==> src/rtl/serdes_lane_fifo_pkg.sv <==
// Shared types and helpers for the FIFO-buffered multi-lane serdes loopback.
package serdes_pkg;

   typedef enum logic [1:0] {
      IDLE  = 2'd0,
      SHIFT = 2'd1,
      HOLD  = 2'd2
   } serdes_state_e;

   function automatic int beats_f(input int dw, input int lanes);
      return dw / lanes;
   endfunction

endpackage

==> src/rtl/serdes_lane_fifo_if.sv <==
// Parallel in/out handshakes, serial observation port and FIFO status of one lane group.
interface serdes_lane_fifo_if #(
   parameter int DATA_WIDTH = 8,
   parameter int LANES      = 1,
   parameter int FIFO_DEPTH = 16
);
   logic [DATA_WIDTH-1:0]         parallel_in_i;
   logic                          valid_in_i;
   logic                          ready_out_o;
   logic [DATA_WIDTH-1:0]         parallel_out_o;
   logic                          valid_out_o;
   logic                          ready_in_i;
   logic [LANES-1:0]              serial_o;
   logic                          serial_valid_o;
   logic                          fifo_full_o;
   logic                          fifo_empty_o;
   logic [$clog2(FIFO_DEPTH):0]   fifo_level_o;

   modport slave (
      input  parallel_in_i, valid_in_i, ready_in_i,
      output ready_out_o, parallel_out_o, valid_out_o, serial_o, serial_valid_o,
             fifo_full_o, fifo_empty_o, fifo_level_o
   );

   modport master (
      output parallel_in_i, valid_in_i, ready_in_i,
      input  ready_out_o, parallel_out_o, valid_out_o, serial_o, serial_valid_o,
             fifo_full_o, fifo_empty_o, fifo_level_o
   );
endinterface

==> src/rtl/serdes_lane_fifo_sync_fifo.sv <==
// Synchronous FIFO with wrap-bit pointers; a pushed word is readable from the next cycle.
module serdes_sync_fifo #(
   parameter int DATA_WIDTH = 8,
   parameter int DEPTH      = 16
) (
   input  logic                      clk_i,
   input  logic                      rst_i,
   input  logic                      push_i,
   input  logic [DATA_WIDTH-1:0]     wdata_i,
   input  logic                      pop_i,
   output logic [DATA_WIDTH-1:0]     rdata_o,
   output logic                      full_o,
   output logic                      empty_o,
   output logic [$clog2(DEPTH):0]    level_o
);
   localparam int AW = $clog2(DEPTH);
   localparam logic [AW:0] PTR_ONE = (AW + 1)'(1);

   logic [AW:0]           r_wr_ptr;
   logic [AW:0]           r_rd_ptr;
   logic [DATA_WIDTH-1:0] r_mem [DEPTH];
   logic                  w_push;
   logic                  w_pop;

   assign full_o  = (r_wr_ptr[AW-1:0] == r_rd_ptr[AW-1:0]) && (r_wr_ptr[AW] != r_rd_ptr[AW]);
   assign empty_o = (r_wr_ptr == r_rd_ptr);
   assign level_o = r_wr_ptr - r_rd_ptr;
   assign w_push  = push_i && !full_o;
   assign w_pop   = pop_i && !empty_o;
   assign rdata_o = r_mem[r_rd_ptr[AW-1:0]];

   always_ff @(posedge clk_i) begin
      if (rst_i) begin
         r_wr_ptr <= '0;
         r_rd_ptr <= '0;
      end else begin
         if (w_push) r_wr_ptr <= r_wr_ptr + PTR_ONE;
         if (w_pop)  r_rd_ptr <= r_rd_ptr + PTR_ONE;
      end
   end

   // Storage needs no reset: the pointers define which entries are meaningful.
   always_ff @(posedge clk_i) begin
      if (w_push) r_mem[r_wr_ptr[AW-1:0]] <= wdata_i;
   end
endmodule

==> src/rtl/serdes_lane_fifo.sv <==
// FIFO-buffered serialiser (LANES bits per beat) looped into a deserialiser with a
// valid/ready output register.
//   state | meaning
//   IDLE  | no word in flight, waiting for the FIFO to hold one
//   SHIFT | one beat on serial_o per cycle, deserialiser capturing it
//   HOLD  | word reassembled, waiting for the output register to free up
module serdes_lane_fifo
   import serdes_pkg::*;
#(
   parameter int DATA_WIDTH = 8,
   parameter int LANES      = 1,
   parameter int FIFO_DEPTH = 16,
   parameter bit MSB_FIRST  = 1'b1
) (
   input logic               clk_i,
   input logic               rst_i,
   serdes_lane_fifo_if.slave bus
);
   localparam int BEATS = beats_f(DATA_WIDTH, LANES);
   localparam int BW    = (BEATS > 1) ? $clog2(BEATS) : 1;
   localparam int LW    = $clog2(FIFO_DEPTH) + 1;
   localparam logic [BW-1:0] BEAT_LAST = BW'(BEATS - 1);
   localparam logic [BW-1:0] BEAT_ONE  = BW'(1);

   if ((DATA_WIDTH % LANES) != 0) begin : g_bad_lanes
      $error("serdes_lane_fifo: DATA_WIDTH must be a multiple of LANES");
   end
   if ((FIFO_DEPTH < 2) || ((FIFO_DEPTH & (FIFO_DEPTH - 1)) != 0)) begin : g_bad_depth
      $error("serdes_lane_fifo: FIFO_DEPTH must be a power of two and at least 2");
   end

   serdes_state_e         r_state;
   serdes_state_e         w_next;
   logic [BW-1:0]         r_beat;
   logic [DATA_WIDTH-1:0] r_shift;
   logic [DATA_WIDTH-1:0] r_deshift;
   logic [DATA_WIDTH-1:0] r_out;
   logic                  r_vout;
   logic [DATA_WIDTH-1:0] w_fifo_rdata;
   logic [DATA_WIDTH-1:0] w_assembled;
   logic [DATA_WIDTH-1:0] w_shift_next;
   logic [LANES-1:0]      w_beat_bits;
   logic                  w_pop;
   logic                  w_load;
   logic                  w_push;
   logic                  w_full;
   logic                  w_empty;
   logic                  w_last;
   logic                  w_out_free;
   logic [LW-1:0]         w_level;

   serdes_sync_fifo #(
      .DATA_WIDTH (DATA_WIDTH),
      .DEPTH      (FIFO_DEPTH)
   ) u_fifo (
      .clk_i   (clk_i),
      .rst_i   (rst_i),
      .push_i  (w_push),
      .wdata_i (bus.parallel_in_i),
      .pop_i   (w_pop),
      .rdata_o (w_fifo_rdata),
      .full_o  (w_full),
      .empty_o (w_empty),
      .level_o (w_level)
   );

   // Acceptance ignores a same-cycle pop so ready_out_o stays purely registered state.
   assign bus.ready_out_o  = !w_full && !rst_i;
   assign w_push           = bus.valid_in_i && bus.ready_out_o;
   assign bus.fifo_full_o  = w_full;
   assign bus.fifo_empty_o = w_empty;
   assign bus.fifo_level_o = w_level;

   assign w_beat_bits  = MSB_FIRST ? r_shift[DATA_WIDTH-1 -: LANES] : r_shift[LANES-1:0];
   assign w_shift_next = MSB_FIRST ? (r_shift << LANES) : (r_shift >> LANES);
   assign w_last       = (r_beat == BEAT_LAST);
   assign w_out_free   = !r_vout || bus.ready_in_i;

   assign bus.serial_valid_o = (r_state == SHIFT);
   assign bus.serial_o       = (r_state == SHIFT) ? w_beat_bits : '0;
   assign bus.valid_out_o    = r_vout;
   assign bus.parallel_out_o = r_out;

   // Word as it stands after folding in the current beat; complete on the last beat.
   if (BEATS == 1) begin : g_asm_one
      assign w_assembled = w_beat_bits;
   end else if (MSB_FIRST) begin : g_asm_msb
      assign w_assembled = {r_deshift[DATA_WIDTH-LANES-1:0], w_beat_bits};
   end else begin : g_asm_lsb
      assign w_assembled = {w_beat_bits, r_deshift[DATA_WIDTH-1:LANES]};
   end

   always_comb begin
      w_next = r_state;
      w_pop  = 1'b0;
      w_load = 1'b0;
      case (r_state)
         IDLE: begin
            if (!w_empty) begin
               w_pop  = 1'b1;
               w_next = SHIFT;
            end
         end
         SHIFT: begin
            if (w_last) begin
               if (w_out_free) begin
                  w_load = 1'b1;
                  w_pop  = !w_empty;
                  w_next = w_empty ? IDLE : SHIFT;
               end else begin
                  w_next = HOLD;
               end
            end
         end
         HOLD: begin
            if (w_out_free) begin
               w_load = 1'b1;
               w_pop  = !w_empty;
               w_next = w_empty ? IDLE : SHIFT;
            end
         end
         default: w_next = IDLE;
      endcase
   end

   always_ff @(posedge clk_i) begin
      if (rst_i) begin
         r_state   <= IDLE;
         r_beat    <= '0;
         r_shift   <= '0;
         r_deshift <= '0;
         r_out     <= '0;
         r_vout    <= 1'b0;
      end else begin
         r_state <= w_next;
         if (w_pop) begin
            r_shift <= w_fifo_rdata;
            r_beat  <= '0;
         end else if (r_state == SHIFT) begin
            r_shift <= w_shift_next;
            r_beat  <= w_last ? '0 : r_beat + BEAT_ONE;
         end
         if (r_state == SHIFT) r_deshift <= w_assembled;
         // In HOLD the finished word already sits in r_deshift.
         if (w_load) begin
            r_out  <= (r_state == SHIFT) ? w_assembled : r_deshift;
            r_vout <= 1'b1;
         end else if (bus.ready_in_i) begin
            r_vout <= 1'b0;
         end
      end
   end
endmodule

==> src/flat_wrapper.sv <==
// flat-port wrapper written by rule: the top's interface ports become plain ports
module serdes_lane_fifo_flat import serdes_pkg::*;
#(
   parameter int DATA_WIDTH = 8,
   parameter int LANES      = 1,
   parameter int FIFO_DEPTH = 16,
   parameter bit MSB_FIRST  = 1'b1
)
  (clk_i, rst_i, bus_parallel_in_i, bus_valid_in_i, bus_ready_in_i, bus_ready_out_o, bus_parallel_out_o, bus_valid_out_o, bus_serial_o, bus_serial_valid_o, bus_fifo_full_o, bus_fifo_empty_o, bus_fifo_level_o);
  serdes_lane_fifo_if #(.DATA_WIDTH(DATA_WIDTH), .LANES(LANES), .FIFO_DEPTH(FIFO_DEPTH)) bus_i ();
  input logic clk_i;
  input logic rst_i;
  input wire logic [$bits(bus_i.parallel_in_i)-1:0] bus_parallel_in_i;
  input wire logic [$bits(bus_i.valid_in_i)-1:0] bus_valid_in_i;
  input wire logic [$bits(bus_i.ready_in_i)-1:0] bus_ready_in_i;
  output wire logic [$bits(bus_i.ready_out_o)-1:0] bus_ready_out_o;
  output wire logic [$bits(bus_i.parallel_out_o)-1:0] bus_parallel_out_o;
  output wire logic [$bits(bus_i.valid_out_o)-1:0] bus_valid_out_o;
  output wire logic [$bits(bus_i.serial_o)-1:0] bus_serial_o;
  output wire logic [$bits(bus_i.serial_valid_o)-1:0] bus_serial_valid_o;
  output wire logic [$bits(bus_i.fifo_full_o)-1:0] bus_fifo_full_o;
  output wire logic [$bits(bus_i.fifo_empty_o)-1:0] bus_fifo_empty_o;
  output wire logic [$bits(bus_i.fifo_level_o)-1:0] bus_fifo_level_o;
  assign bus_i.parallel_in_i = bus_parallel_in_i;
  assign bus_i.valid_in_i = bus_valid_in_i;
  assign bus_i.ready_in_i = bus_ready_in_i;
  assign bus_ready_out_o = bus_i.ready_out_o;
  assign bus_parallel_out_o = bus_i.parallel_out_o;
  assign bus_valid_out_o = bus_i.valid_out_o;
  assign bus_serial_o = bus_i.serial_o;
  assign bus_serial_valid_o = bus_i.serial_valid_o;
  assign bus_fifo_full_o = bus_i.fifo_full_o;
  assign bus_fifo_empty_o = bus_i.fifo_empty_o;
  assign bus_fifo_level_o = bus_i.fifo_level_o;
  serdes_lane_fifo #(.DATA_WIDTH(DATA_WIDTH), .LANES(LANES), .FIFO_DEPTH(FIFO_DEPTH), .MSB_FIRST(MSB_FIRST)) u_core (.clk_i(clk_i), .rst_i(rst_i), .bus(bus_i));
endmodule
==> config.mk <==
export PLATFORM = asap7
export DESIGN_NAME = serdes_lane_fifo_flat
export DESIGN_NICKNAME = d
export VERILOG_FILES = /design/src/rtl/serdes_lane_fifo_pkg.sv /design/src/rtl/serdes_lane_fifo_if.sv /design/src/rtl/serdes_lane_fifo_sync_fifo.sv /design/src/rtl/serdes_lane_fifo.sv /design/src/flat_wrapper.sv
export SDC_FILE = /design/constraint.sdc
export NUM_CORES = 1
export LEC_CHECK = 0
export BUFFER_PORTS_ARGS = -buffer_cell BUFx2_ASAP7_75t_R
export CAP_MARGIN = 25
export CORE_UTILIZATION = 55
export CORNER = BC
export DETAILED_ROUTE_END_ITERATION = 8
export HOLD_SLACK_MARGIN = 2.0
export PLACE_DENSITY = 0.74
export SETUP_SLACK_MARGIN = 30.0
export SLEW_MARGIN = 5
export SYNTH_ARGS = -nofsm -noshare
export SYNTH_HDL_FRONTEND = slang
export SYNTH_SLANG_ARGS = --single-unit
==> constraint.sdc <==
# times in ps, capacitances in fF
create_clock -name clk_i -period 255 [get_ports clk_i]
set_input_delay 51 -clock clk_i [delete_from_list [all_inputs] [get_ports clk_i]]
set_output_delay 51 -clock clk_i [all_outputs]
set_load 5 [all_outputs]
## After elaboration in Yosys (flattened, before gate mapping)

Memory sizes are Yosys's and may differ from the RTL's. A register that Yosys moved wholly into a read port is not among the register bits.
Index checks and enable logic that the tools add are counted.

| storage, ports and cells | value |
|---|---|
| bits in registers | 40 |
| bits in writable memories | 128 |
| bits of input ports | 12 |
| output and inout bits | 19 |
| word-level logic and storage cells | 61 |
| memories | 1 |

Memory list:

| name | words | width | rd ports | clocked after Yosys merged registers in | write ports | RTL line | text |
|---|---|---|---|---|---|---|---|
| u_core.u_fifo.r_mem | 16 | 8 | 1 | 1 | 1 | serdes_lane_fifo_sync_fifo.sv:21 | `logic [DATA_WIDTH-1:0] r_mem [DEPTH];` |

| operators by class | value |
|---|---|
| add/subtract/negate cells | 4 |
| equality and inequality tests | 9 |
| muxes and demuxes | 24 |
| reduce and logical (&&, ||, !) cells | 15 |

Operators with widths:

| kind | number |
|---|---|
| two-way mux 8 bit | 3 |
| two-way mux 1 bit | 11 |
| adder 5 x 1 -> 5 bit (second input constant) | 2 |
| two-way mux 2 bit | 4 |
| two-way mux 4 bit | 2 |
| case mux 2 bit (3 select lines) | 1 |
| equality test 5 bit | 1 |
| logical AND 1 bit | 5 |
| subtractor 5 bit | 1 |
| equality test 4 bit | 1 |
| zero test 1 bit | 4 |
| inequality test 2 x 1 -> 1 bit (second input constant) | 2 |
| nonzero test 2 bit | 2 |
| adder 3 x 1 -> 3 bit (second input constant) | 1 |
| equality test 3 bit (second input constant) | 1 |
| two-way mux 3 bit | 1 |
| case mux 1 bit (3 select lines) | 1 |
| AND reduction 3 bit | 1 |
| equality test 2 x 1 -> 1 bit (second input constant) | 1 |
| equality test 2 bit (second input constant) | 1 |
| zero test 2 bit | 1 |
| inequality test 2 bit (second input constant) | 1 |
| case mux 1 bit (2 select lines) | 1 |
| OR reduction 2 bit | 1 |
| other kinds (2) | 2 |

## Longest topological paths before layout

Gate-level depths: netlist of the first run.

| depth | value |
|---|---|
| word-level depth | 8 |
| mapped depth | 10 |

## By module

From an unflattened synthesis of the first run, not the netlist that was laid out.

| second synthesis, totals | value |
|---|---|
| cell total of the unflattened synthesis | 999 |
| area, all modules | 123.959 um^2 |

Modules (own cells, without submodules):

| module | instances | cells each | area each (um^2) | seq. area each (um^2) |
|---|---|---|---|---|
| serdes_sync_fifo | 1 | 851 | 102.541 | 41.407 |
| serdes_lane_fifo | 1 | 148 | 21.418 | 8.748 |

## Least setup slack after synthesis of the first run

Ideal clock, no wire load.

| timing path | value |
|---|---|
| kind | flip-flop to output port |
| from | register u_core.u_fifo.r_rd_ptr[0] |
| to | output bus_fifo_level_o[3] |
| arrival | 219.1 ps |
| data required time | 204.0 ps |
| slack | -15.1 ps |
| stages on the path, launching flop included | 8 |
| buffers on the path | 0 |
| path through | DFFHQNx1 INVx1 AND2x2 FAx1 INVx1 FAx1 INVx1 FAx1 |

| on the way | value |
|---|---|
| word-level cells in the longest chain between the ends | 1 |

Ends and longest elaborated chain:

| what | RTL line | text |
|---|---|---|
| from (decl) | serdes_lane_fifo_sync_fifo.sv:20 | `logic [AW:0] r_rd_ptr;` |
| from (signal assigned) | serdes_lane_fifo_sync_fifo.sv:38 | `if (w_pop) r_rd_ptr <= r_rd_ptr + PTR_ONE;` |
| subtractor 5 bit | serdes_lane_fifo_sync_fifo.sv:27 | `assign level_o = r_wr_ptr - r_rd_ptr;` |
| to (decl) | flat_wrapper.sv:23 | `output wire logic [$bits(bus_i.fifo_level_o)-1:0] bus_fifo_level_o;` |

Every way passes these cells.

## Worst setup path in the final report of the first run

| timing path | value |
|---|---|
| from | register u_core.u_fifo.r_rd_ptr[0] |
| to | output bus_fifo_level_o[4] |

The elaborated chain is that of the path after synthesis.

==> summary.md, run 1 <==
| Metric | Value |
|---|---|
| Tcrit/Tclk final | 117% |
| Worst EP required | 204 ps |
| DP HPWL | 1380 um |
| DR vias | 8117 |
| Yosys warnings | 1 |
| Most common cell after layout, fill and taps aside | DFFHQNx1 |
| Post-synthesis sequential area ratio | 42.0% |
| Switching share of power | 30.7% |
| Port bufs | 30 |
| Yosys cell types | 32 |
| Final Util | 64.2% |
| CTS tree | done |
| Clock network fraction of design power | 28.8% |
| I/O pins | 31 |
| Worst-path fanout max | 2 |
| Final Worst Setup Slack | -42.2 ps |
| CP Launch Point | u_core.u_fifo.r_rd_ptr[0] |
| Root buffer cell | BUFx4 |
| Diode count | 0 |
| Peak supply drop | 0.00875 V |
| Seq pwr share | a little over two fifths |
| Worst-Skew Late Latency | 64 ps |
| RSZ-0062 raised after global routing | true |
| HP Start | bus_valid_in_i |
| Pin count of the biggest net entering global routing | 44 |
| NetSw | 0.973 mW |
| Synth-to-layout area growth | 15.2% |
| Pint | 2.20 mW |
| Non-filler cells, final | 1085 |
| Most common cell on crit path | FAx1 |
| Vias in the first global route | 7089 |
| Fin. Hold Viols | 0 |
| Core box area | about 210 um2 |
| Post-route setup TNS | -140 ps |
| CTS sink count | about 170 |
| Full die area | roughly 280 um2 |
| Htree depth | 4 |
| Crit-path cells | INVx2 > AND2x4 > FAx1 > INVx1 > FAx1 > INVx1 > FAx1 > XNOR2x2 > BUFx6f |
| Critical path buffer and inverter count | 4 |
| Nets | 980 |
| Grt ovf | 0 |
| Tmin final | 297 ps |
| Vias per cell | 7.48 |
| Netlist Area Pre-Place | 119 um2 |
| Slew margin rel. | 72.5% |
| Iter 0 DRT Violations | 194 |
| Failing checks | setup timing |
| Status | complete, but fails checks |
| Post-Route WL | roughly 2500 um |
| Syn_nets | 936 |
| PwrDens | approximately 23000 nW/um2 |
| # rows | 54 |
| Slew @ Worst Pin | between 80 and 90 ps |
| Clk buf depth | 2 |
| Family with the most delay on the worst path | adder cells |
| Wire length per cell | 2.27 um |
| Avg Cell Area, Syn | 0.130 um2 |
| Clock buffer count from CTS | 17 |
| WL M2 | 951 um |
| Global Route Usage Sum | 9.54% |
| First-pass GRT wire length | 3490 um |
| Initial core utilization | 55.7% |
| Critical path's slowest cell | DFFHQNx2 |
| Peak Freq | 3360 MHz |
| Placed cells | between 1000 and 1500 |
| LEAKAGE | 101 nW |
| MaxCap Viol Count | 0 |
| Post-Synthesis Cells | approximately 920 |
| HP Class | input port to flop |
| Kind of critical path | flop to output pin |
| Area of the multi-input gates | about 64 um2 |
| # DRC | 0 |
| Logic pwr share | 29.5% |
| Crit end category | output pin |
| Clock Skew | between 4 and 5 ps |
| #FFs+latches synth | 172 |
| Drt first pass iters | 4 |
| Width of the chip | 16.7 um |
| M3 wire len | 1250 um |
| M4 wire length | 239 um |
| Die height | 16.7 um |
| Share of layout cells above drive strength 1 | 40.8% |
| Endpoints failing setup | 6 |
| Hold buffers post-CTS | 0 |
| CP Launch Type | flop |
| Crit path DAT | approximately 250 ps |
| Most frequent cells in the layout | DFFHQNx1 (169), NAND2x1 (116), AO21x1 (108) |
| Placer Congestion | 0.548 |
| RR Startpoint | u_core.u_fifo.r_rd_ptr[0] |
| Fillcell total | 1024 |
| Slew Limit Fails | 0 |
| CP max stage delay | ~43 ps |
| Final ANT Viol Nets | 0 |
| Register area | 50.2 um2 |
| Clock slew at reported path FFs | approximately 13 ps |
stage by stage:
| stage | setup slack [ps] | total power [mW] | area, um2 | hold WS [ps] |
|---|---|---|---|---|
| floorplan | -7.24 | 2.09 | 122 | 43.5 |
| global placement | 17.2 | 2.19 | 122 | 44.7 |
| detailed placement | 16.9 | 2.19 | 122 | 44.8 |
| CTS | -47.7 | 3.12 | 132 | 6.63 |
| global route | -53.5 | 3.24 | 138 | 4.62 |
| finish | -42.2 | 3.17 | 138 | 8.03 |
cells by family (layout without fill, tap and decap cells):
family	after synthesis	after routing	synth area share, %
AND/OR/NAND/NOR	344	344	25.5
buffers and inverters	141	197	8.68
AO/OA/AOI/OAI	246	246	21.2
flip-flops	172	172	42.0
XOR/XNOR	14	14	1.93
adder cells (fa/ha/maj)	4	4	0.623
path summary, 6_finish.rpt:
kind | end | slack, ps | depth (start not counted)
worst max-delay path | bus_fifo_level_o[4] | -42 | 9
worst min-delay path | u_core.u_fifo.r_wr_ptr[1] | 8 | 2
worst max register to register | u_core.u_fifo.r_mem[3][0] | 0.5 | 13
worst min register to register | u_core.r_deshift[7] | 45 | 2
what timing repair did:
item / in CTS / in global routing
gates cloned: 2 / 13
pin swaps: 17 / 9
gates resized for setup: 81 / 92
setup buffers: 12 / 6
setup endpoints to repair: 48 / 141
synth_stat cells:
| library cell | number | share of area (%) |
|---|---|---|
| BUFx6f | 15 | 1.8 |
| AO32x1 | 2 | 0.20 |
| AO31x2 | 1 | 0.20 |
| OA21x2 | 44 | 3.8 |
| INVx2 | 1 | 0.049 |
| OR5x1 | 1 | 0.098 |
| AND4x1 | 14 | 1.2 |
| FAx1 | 3 | 0.51 |
| OR2x2 | 1 | 0.073 |
| MAJx2 | 1 | 0.11 |
| XNOR2x1 | 2 | 0.29 |
| BUFx3 | 24 | 1.8 |
| XOR2x1 | 2 | 0.29 |
| BUFx2 | 38 | 2.3 |
| AOI221x1 | 1 | 0.17 |
| OR4x1 | 6 | 0.51 |
| AND3x1 | 23 | 1.7 |
| BUFx12f | 2 | 0.44 |
| NAND2x1 | 140 | 10 |
| OA211x2 | 51 | 5.0 |
| INVx1 | 60 | 2.2 |
| DFFHQNx1 | 172 | 42 |
| AO21x1 | 108 | 7.9 |
| OAI21x1 | 8 | 0.78 |
| INVx4 | 1 | 0.073 |
| NOR2x1 | 121 | 8.9 |
| XOR2x2 | 2 | 0.27 |
| AND2x2 | 22 | 1.6 |
| AO33x2 | 16 | 2.0 |
| OR3x1 | 16 | 1.2 |
| AO21x2 | 15 | 1.3 |
| XNOR2x2 | 8 | 1.1 |
registers in the layout, indices dropped and copies added (netlist names), named ones only:
register and flops:
u_core.bus.parallel_out_o 8, u_core.bus.valid_out_o 1, u_core.r_beat 3, u_core.r_deshift 8, u_core.r_shift 8, u_core.r_state 2
u_core.u_fifo.r_mem 128, u_core.u_fifo.r_rd_ptr 5, u_core.u_fifo.r_wr_ptr 5
per-layer routing:
metal	vias up	GRT usage, %	part of all wire, %
M1	3144	-	-
M2	4527	22.7	39
M3	414	19.8	51
M4	32	2.20	9.7
M5	0	1.54	0.93
M6	0	0	0
M7	-	0	0
power groups by stage:
stage | sequential [mW] | combinational, mW | clock (mW)
3_5_place_dp | 1.35 | 0.844 | 0
2_1_floorplan | 1.34 | 0.746 | 0
5_1_grt | 1.33 | 0.967 | 0.946
3_3_place_gp | 1.35 | 0.841 | 0
4_1_cts | 1.31 | 0.896 | 0.916
6_report | 1.32 | 0.934 | 0.914
area by class of cell:
class / instances / area share [%]
Clock buffer: 20 / 2.94
Clock inverter: 11 / 1.58
Inverter: 62 / 2.07
Multi-Input combinational cell: 608 / 46.5
Sequential cell: 172 / 36.5
Tap cell: 108 / 2.29
Timing Repair Buffer: 104 / 8.12
Power figures use the tool's default switching activity.
==> run 2: changes to the inputs <==
--- a/config.mk
+++ b/config.mk
@@ -5,13 +5,15 @@
 export SDC_FILE = /design/constraint.sdc
 export NUM_CORES = 1
 export LEC_CHECK = 0
-export BUFFER_PORTS_ARGS = -buffer_cell BUFx2_ASAP7_75t_R
+export BUFFER_PORTS_ARGS = -buffer_cell BUFx4_ASAP7_75t_R
 export CAP_MARGIN = 25
-export CORE_UTILIZATION = 55
+export CELL_PAD_IN_SITES_DETAIL_PLACEMENT = 1
+export CELL_PAD_IN_SITES_GLOBAL_PLACEMENT = 1
+export CORE_UTILIZATION = 50
 export CORNER = BC
 export DETAILED_ROUTE_END_ITERATION = 8
 export HOLD_SLACK_MARGIN = 2.0
-export PLACE_DENSITY = 0.74
+export PLACE_DENSITY_LB_ADDON = 0.1
 export SETUP_SLACK_MARGIN = 30.0
 export SLEW_MARGIN = 5
 export SYNTH_ARGS = -nofsm -noshare
==> summary.md, run 2 (synthesized netlist as in run 1, its figures left out) <==
| Metric | Value |
|---|---|
| Nets | 984 |
| CP max stage delay | between 40 and 50 ps |
| Slew @ Worst Pin | 99.5 ps |
| Global Route Usage Sum | a little over a tenth |
| Tcrit/Tclk final | 117% |
| Clock Skew | roughly 5.4 ps |
| Number of cells on the critical path | 9 |
| Share of layout cells above drive strength 1 | 42.1% |
| Final Worst Setup Slack | -43.2 ps |
| Full die area | between 300 and 400 um2 |
| Iter 0 DRT Violations | 220 |
| Worst-Skew Late Latency | 64 ps |
| First-pass GRT wire length | about 4100 um |
| DR vias | 8131 |
| Fin. Hold Viols | 0 |
| # DRC | 0 |
| Worst EP required | 204 ps |
| Pint | between 2 and 2.5 mW |
| PwrDens | 24400 nW/um2 |
| Vias per cell | between 7 and 8 |
| Most common cell on crit path | FAx1 |
| HP Start | bus_valid_in_i |
| Most frequent cells in the layout | DFFHQNx1 (168), NAND2x1 (114), AO21x1 (108) |
| LEAKAGE | 105 nW |
| Worst-path fanout max | 2 |
| DP Worst Slack | 13.3 ps |
| WHS Path Cells | 2 |
| I/O pins | 31 |
| Switching share of power | ~28% |
| Placed cells | roughly 1000 |
| Critical path buffer and inverter count | 4 |
| R2R Setup Slk | -22 ps |
| DP HPWL | 1660 um |
| # rows | 56 |
| CTS tree | done |
| Slew Limit Fails | 0 |
| Tmin final | 298 ps |
| Crit path DAT | 247 ps |
| Most common cell after layout, fill and taps aside | DFFHQNx1 |
| Endpoints failing setup | 111 |
| Failing checks | setup timing |
| Max reg flops | 128 |
| Post-route setup TNS | -1436 ps |
| HP Class | input port to flop |
| Clock buffer count from CTS | 17 |
| Die height | roughly 17 um |
| Hold EP | u_core.u_fifo.r_wr_ptr[1] |
| Status | complete, but fails checks |
| Reg-to-Reg End | u_core.u_fifo.r_mem[9][4] |
| Logic pwr share | between 20 and 30% |
| Clock slew at reported path FFs | roughly 13 ps |
| Seq pwr share | roughly two fifths |
| Root buffer cell | BUFx4 |
| Clk buf depth | 2 |
| Htree depth | 4 |
| Vias in the first global route | between 7000 and 8000 |
| Core box area | roughly 230 um2 |
| Post-Route WL | about 2700 um |
| Family with the most delay on the worst path | adder cells |
| Worst Reg-to-Reg Cells | 14 |
| Wire length per cell | 2.48 um |
| MaxCap Viol Count | 0 |
| Kind of critical path | flop to output pin |
| Hold buffers post-CTS | 0 |
| Peak supply drop | 0.00795 V |
| CTS sink count | 172 |
| Final ANT Viol Nets | 0 |
| Slew margin rel. | between 60 and 70% |
| Crit-path cells | INVx2 > AND2x4 > FAx1 > INVx1 > FAx1 > INVx1 > FAx1 > XNOR2x2 > BUFx6f |
| Critical path's slowest cell | DFFHQNx2 |
| Non-filler cells, final | 1094 |
| Placer Congestion | approximately 0.57 |
| Clock network fraction of design power | 31.6% |
| Width of the chip | 17.4 um |
| RSZ-0062 raised after global routing | true |
| Peak Freq | 3350 MHz |
| Drt first pass iters | 4 |
| Initial core utilization | 51.3% |
| Diode count | 0 |
| Crit end category | output pin |
| Port bufs | 30 |
| Synth-to-layout area growth | 17.4% |
| Grt ovf | 0 |
| CP Launch Type | flop |
| Pin count of the biggest net entering global routing | slightly above 40 |
| Fillcell total | 1564 |
| NetSw | 0.965 mW |
| RR Startpoint | u_core.u_fifo.r_rd_ptr[0] |
## run 2: cell type report
type,count,area (um2),share of cell area [%]
Clock buffer,29,6.11,4.36
Clock inverter,3,0.292,0.208
Inverter,62,2.84,2.03
Multi-Input combinational cell,608,64.5,46.1
Sequential cell,172,50.2,35.9
Tap cell,112,3.27,2.33
Timing Repair Buffer,108,12.8,9.14
## run 2: metal layers
| metal | vias to the layer above | global-route usage [%] | routed length [um] |
|---|---|---|---|
| M6 | 0 | 0 | 0 |
| M2 | 4590 | 23.2 | 1030 |
| M3 | 344 | 23.6 | 1470 |
| M4 | 44 | 1.82 | 171 |
| M1 | 3153 | - | - |
| M7 | - | 0.0750 | 0 |
| M5 | 0 | 2.56 | 45 |
## run 2: worst max-delay path by stage
stage,slack (ps),endpoint,start
6_report,-43,bus_fifo_level_o[4],u_core.u_fifo.r_rd_ptr[0]
4_1_cts,-46,bus_fifo_level_o[4],u_core.u_fifo.r_rd_ptr[0]
3_5_place_dp,13,bus_fifo_level_o[4],u_core.u_fifo.r_rd_ptr[0]
2_1_floorplan,-7,bus_fifo_level_o[3],u_core.u_fifo.r_rd_ptr[0]
5_1_grt,-56,bus_fifo_level_o[4],u_core.u_fifo.r_rd_ptr[0]
3_3_place_gp,14,bus_fifo_level_o[4],u_core.u_fifo.r_rd_ptr[0]
## run 2: what timing repair did
action	4_1_cts	5_1_grt
gates resized for setup	95	73
pin swaps	8	14
setup buffers	19	5
gates cloned	9	4
setup endpoints to repair	127	153
## run 2: stage by stage
step | cell area (um2) | utilization [%] | hold slack (ps) | power [mW]
6_report | 140 | 60.2 | 11.1 | 3.41
5_1_grt | 140 | 60.2 | 7.05 | 3.49
4_1_cts | 135 | 58.0 | 8.74 | 3.33
3_5_place_dp | 124 | 53.1 | 44.9 | 2.23
3_3_place_gp | 124 | 53.1 | 44.5 | 2.22
2_1_floorplan | 122 | - | 43.5 | 2.09
## run 2: worst reg2reg max path: cells and delay by family, from the launching register on
| family | cells | stage delay, ps |
|---|---|---|
| buf+inv | 9 | 122 |
| flops | 1 | 43 |
| xor+xnor | 1 | 18 |
| simple gates | 3 | 67 |
| compound gates | 1 | 17 |
## run 2: power groups by stage
| stage | clock, mW | combinational, mW | sequential, mW |
|---|---|---|---|
| after floorplan | 0 | 0.746 | 1.34 |
| after global placement | 0 | 0.865 | 1.35 |
| after detailed placement | 0 | 0.872 | 1.35 |
| after CTS | 1.08 | 0.929 | 1.32 |
| after global routing | 1.12 | 1.04 | 1.34 |
| final | 1.08 | 1.00 | 1.33 |
==> run 3: changes to the inputs <==
--- a/config.mk
+++ b/config.mk
@@ -9,7 +9,7 @@
 export CAP_MARGIN = 25
 export CELL_PAD_IN_SITES_DETAIL_PLACEMENT = 1
 export CELL_PAD_IN_SITES_GLOBAL_PLACEMENT = 1
-export CORE_UTILIZATION = 50
+export CORE_UTILIZATION = 35
 export CORNER = BC
 export DETAILED_ROUTE_END_ITERATION = 8
 export HOLD_SLACK_MARGIN = 2.0
==> constraint.sdc (replaced) <==
# times in ps, capacitances in fF
create_clock -name clk_i -period 340 [get_ports clk_i]
set_input_delay 68 -clock clk_i [delete_from_list [all_inputs] [get_ports clk_i]]
set_output_delay 68 -clock clk_i [all_outputs]
set_load 5 [all_outputs]
==> summary.md, run 3 (synthesized netlist as in run 1, its figures left out) <==
| Metric | Value |
|---|---|
| Status | finished, final reports clean |
| Core box area | 338 um2 |
| Final ANT Viol Nets | 0 |
| Reg-to-Reg End | u_core.u_fifo.r_mem[7][6] |
| Crit-path cells | INVx2 > AND2x4 > FAx1 > INVx1 > FAx1 > INVx1 > FAx1 > XNOR2x2 > BUFx6f |
| MaxCap Viol Count | 0 |
| Seq pwr share | 40.7% |
| Endpoints failing setup | 0 |
| RSZ-0062 raised after global routing | true |
| Tcrit/Tclk final | 94.2% |
| # rows | between 60 and 70 |
| First-pass GRT wire length | 3990 um |
| Hold buffers post-CTS | 0 |
| Worst EP required | 272 ps |
| M4 wire length | 115 um |
| Post-Route WL | between 2000 and 3000 um |
| PwrDens | 18900 nW/um2 |
| Switching share of power | 29.0% |
| Fin. Hold Viols | 0 |
| Crit path DAT | 252 ps |
| Worst-path fanout max | 2 |
| Slew Limit Fails | 0 |
| DR vias | 7754 |
| Clk buf depth | 2 |
| Die height | 20.5 um |
| Critical path's slowest cell | DFFHQNx2 |
| M3 wire len | between 1000 and 1500 um |
| Clock buffer count from CTS | 17 |
| Htree depth | 4 |
| Most common cell after layout, fill and taps aside | DFFHQNx1 |
| Width of the chip | 20.5 um |
| Diode count | 0 |
| Family with the most delay on the worst path | adder cells |
| Tmin final | 320 ps |
| Slew margin rel. | 61.3% |
| HP Class | input port to flop |
| Hold EP | u_core.u_fifo.r_wr_ptr[1] |
| Drt first pass iters | 4 |
| Full die area | 419 um2 |
| CTS tree | done |
| Grt ovf | 0 |
| Peak supply drop | 0.00544 V |
| Pint | about 1.7 mW |
| CTS sink count | about 170 |
| Slew @ Worst Pin | 124 ps |
| Max reg flops | 128 |
| Critical path buffer and inverter count | 4 |
| Vias per cell | about 7.2 |
| LEAKAGE | around 86 nW |
| Port bufs | 30 |
| WL M2 | 1160 um |
| Nets | around 940 |
| I/O pins | 31 |
| NetSw | 0.701 mW |
| Worst-Skew Late Latency | 66 ps |
| Global Route Usage Sum | 7.79% |
| DP HPWL | 1780 um |
| RR Startpoint | u_core.u_fifo.r_rd_ptr[0] |
| R2R Setup Slk | about 58 ps |
| Crit end category | output pin |
| Wire length per cell | around 2.4 um |
| Logic pwr share | 28.4% |
| Kind of critical path | flop to output pin |
| Most frequent cells in the layout | DFFHQNx1 (166), NAND2x1 (139), NOR2x1 (121) |
| Pin count of the biggest net entering global routing | 39 |
| Worst Reg-to-Reg Cells | 11 |
| CP max stage delay | 44 ps |
| Final Util | a little under two fifths |
| WHS Path Cells | 2 |
| Peak Freq | ~3100 MHz |
| Clock slew at reported path FFs | 13 ps |
| Root buffer cell | BUFx4 |
| Clock Skew | between 4 and 5 ps |
| Share of layout cells above drive strength 1 | 28.2% |
| Most common cell on crit path | FAx1 |
| Clock network fraction of design power | around 31% |
| Post-route setup TNS | 0 ps |
| CP Launch Type | flop |
| HP Start | bus_valid_in_i |
| Placer Congestion | 0.549 |
| Iter 0 DRT Violations | 144 |
| # DRC | 0 |
| Synth-to-layout area growth | 7.18% |
| Initial core utilization | 35.3% |
| Vias in the first global route | approximately 7400 |
| Fillcell total | 1952 |
[run 3: cell count changes in the layout (fill, tap and decap cells not counted), sizes merged]
cell | previous run | this run
INV | 65 | 68
BUF | 137 | 86
[run 3: timing repair]
item                                    4_1_cts  5_1_grt
resized for setup                            17        5
endpoints found under the setup margin        5        6
setup buffers                                11        4
pin swaps                                     6        3
[run 3: worst max path at each step]
stage                                    from                  end  slack (ps)  cells after the start
global route        u_core.u_fifo.r_rd_ptr[0]  bus_fifo_level_o[4]           7                      9
finish              u_core.u_fifo.r_rd_ptr[0]  bus_fifo_level_o[4]          20                      9
floorplan           u_core.u_fifo.r_rd_ptr[0]  bus_fifo_level_o[3]          53                      7
global placement    u_core.u_fifo.r_rd_ptr[0]  bus_fifo_level_o[4]          53                      9
CTS                 u_core.u_fifo.r_rd_ptr[0]  bus_fifo_level_o[4]          11                      9
detailed placement  u_core.u_fifo.r_rd_ptr[0]  bus_fifo_level_o[4]          50                      9
[run 3: stage by stage]
step	cells	instance area [um2]	worst slack [ps]	hold WS [ps]	power [mW]
floorplan	921	119	52.9	43.5	1.56
global placement	1023	120	52.7	44.8	1.66
detailed placement	1023	120	49.9	45.2	1.66
CTS	1066	127	11.1	24.6	2.42
global route	1070	128	7.22	24.6	2.49
finish	1070	128	19.7	27.4	2.42
[run 3: cell type report]
| cell class | count | area [um2] | share of cell area (%) |
|---|---|---|---|
| well taps | 136 | 3.97 | 3.10 |
| multi-input cells | 608 | 58.9 | 46.1 |
| flip-flops and latches | 172 | 50.2 | 39.3 |
| repair buffers | 60 | 6.14 | 4.80 |
| inverters | 62 | 2.78 | 2.18 |
| clock buffers | 26 | 5.37 | 4.20 |
| clock inverters | 6 | 0.467 | 0.365 |
[run 3: worst reg2reg max path: cells and delay by family (launching register included)]
family                 cells  stage delay [ps]
AO/OA/AOI/OAI              1               18
AND/OR/NAND/NOR            3              121
flip-flops                 1               45
buffers and inverters      6               72
XOR/XNOR                   1               17
[run 3: routing by layer]
metal  part of all wire, %  track usage, %
M6                       0               0
M3                      49            15.9
M7                       0               0
M4                     4.4            1.65
M2                      44            18.4
M5                     2.0            1.87
[run 3: power groups by stage]
| stage | clock network (mW) | logic [mW] | registers, mW |
|---|---|---|---|
| 2_1_floorplan | 0 | 0.554 | 1.00 |
| 3_3_place_gp | 0 | 0.644 | 1.01 |
| 3_5_place_dp | 0 | 0.647 | 1.02 |
| 4_1_cts | 0.761 | 0.675 | 0.987 |
| 5_1_grt | 0.784 | 0.717 | 0.990 |
| 6_report | 0.750 | 0.687 | 0.985 |
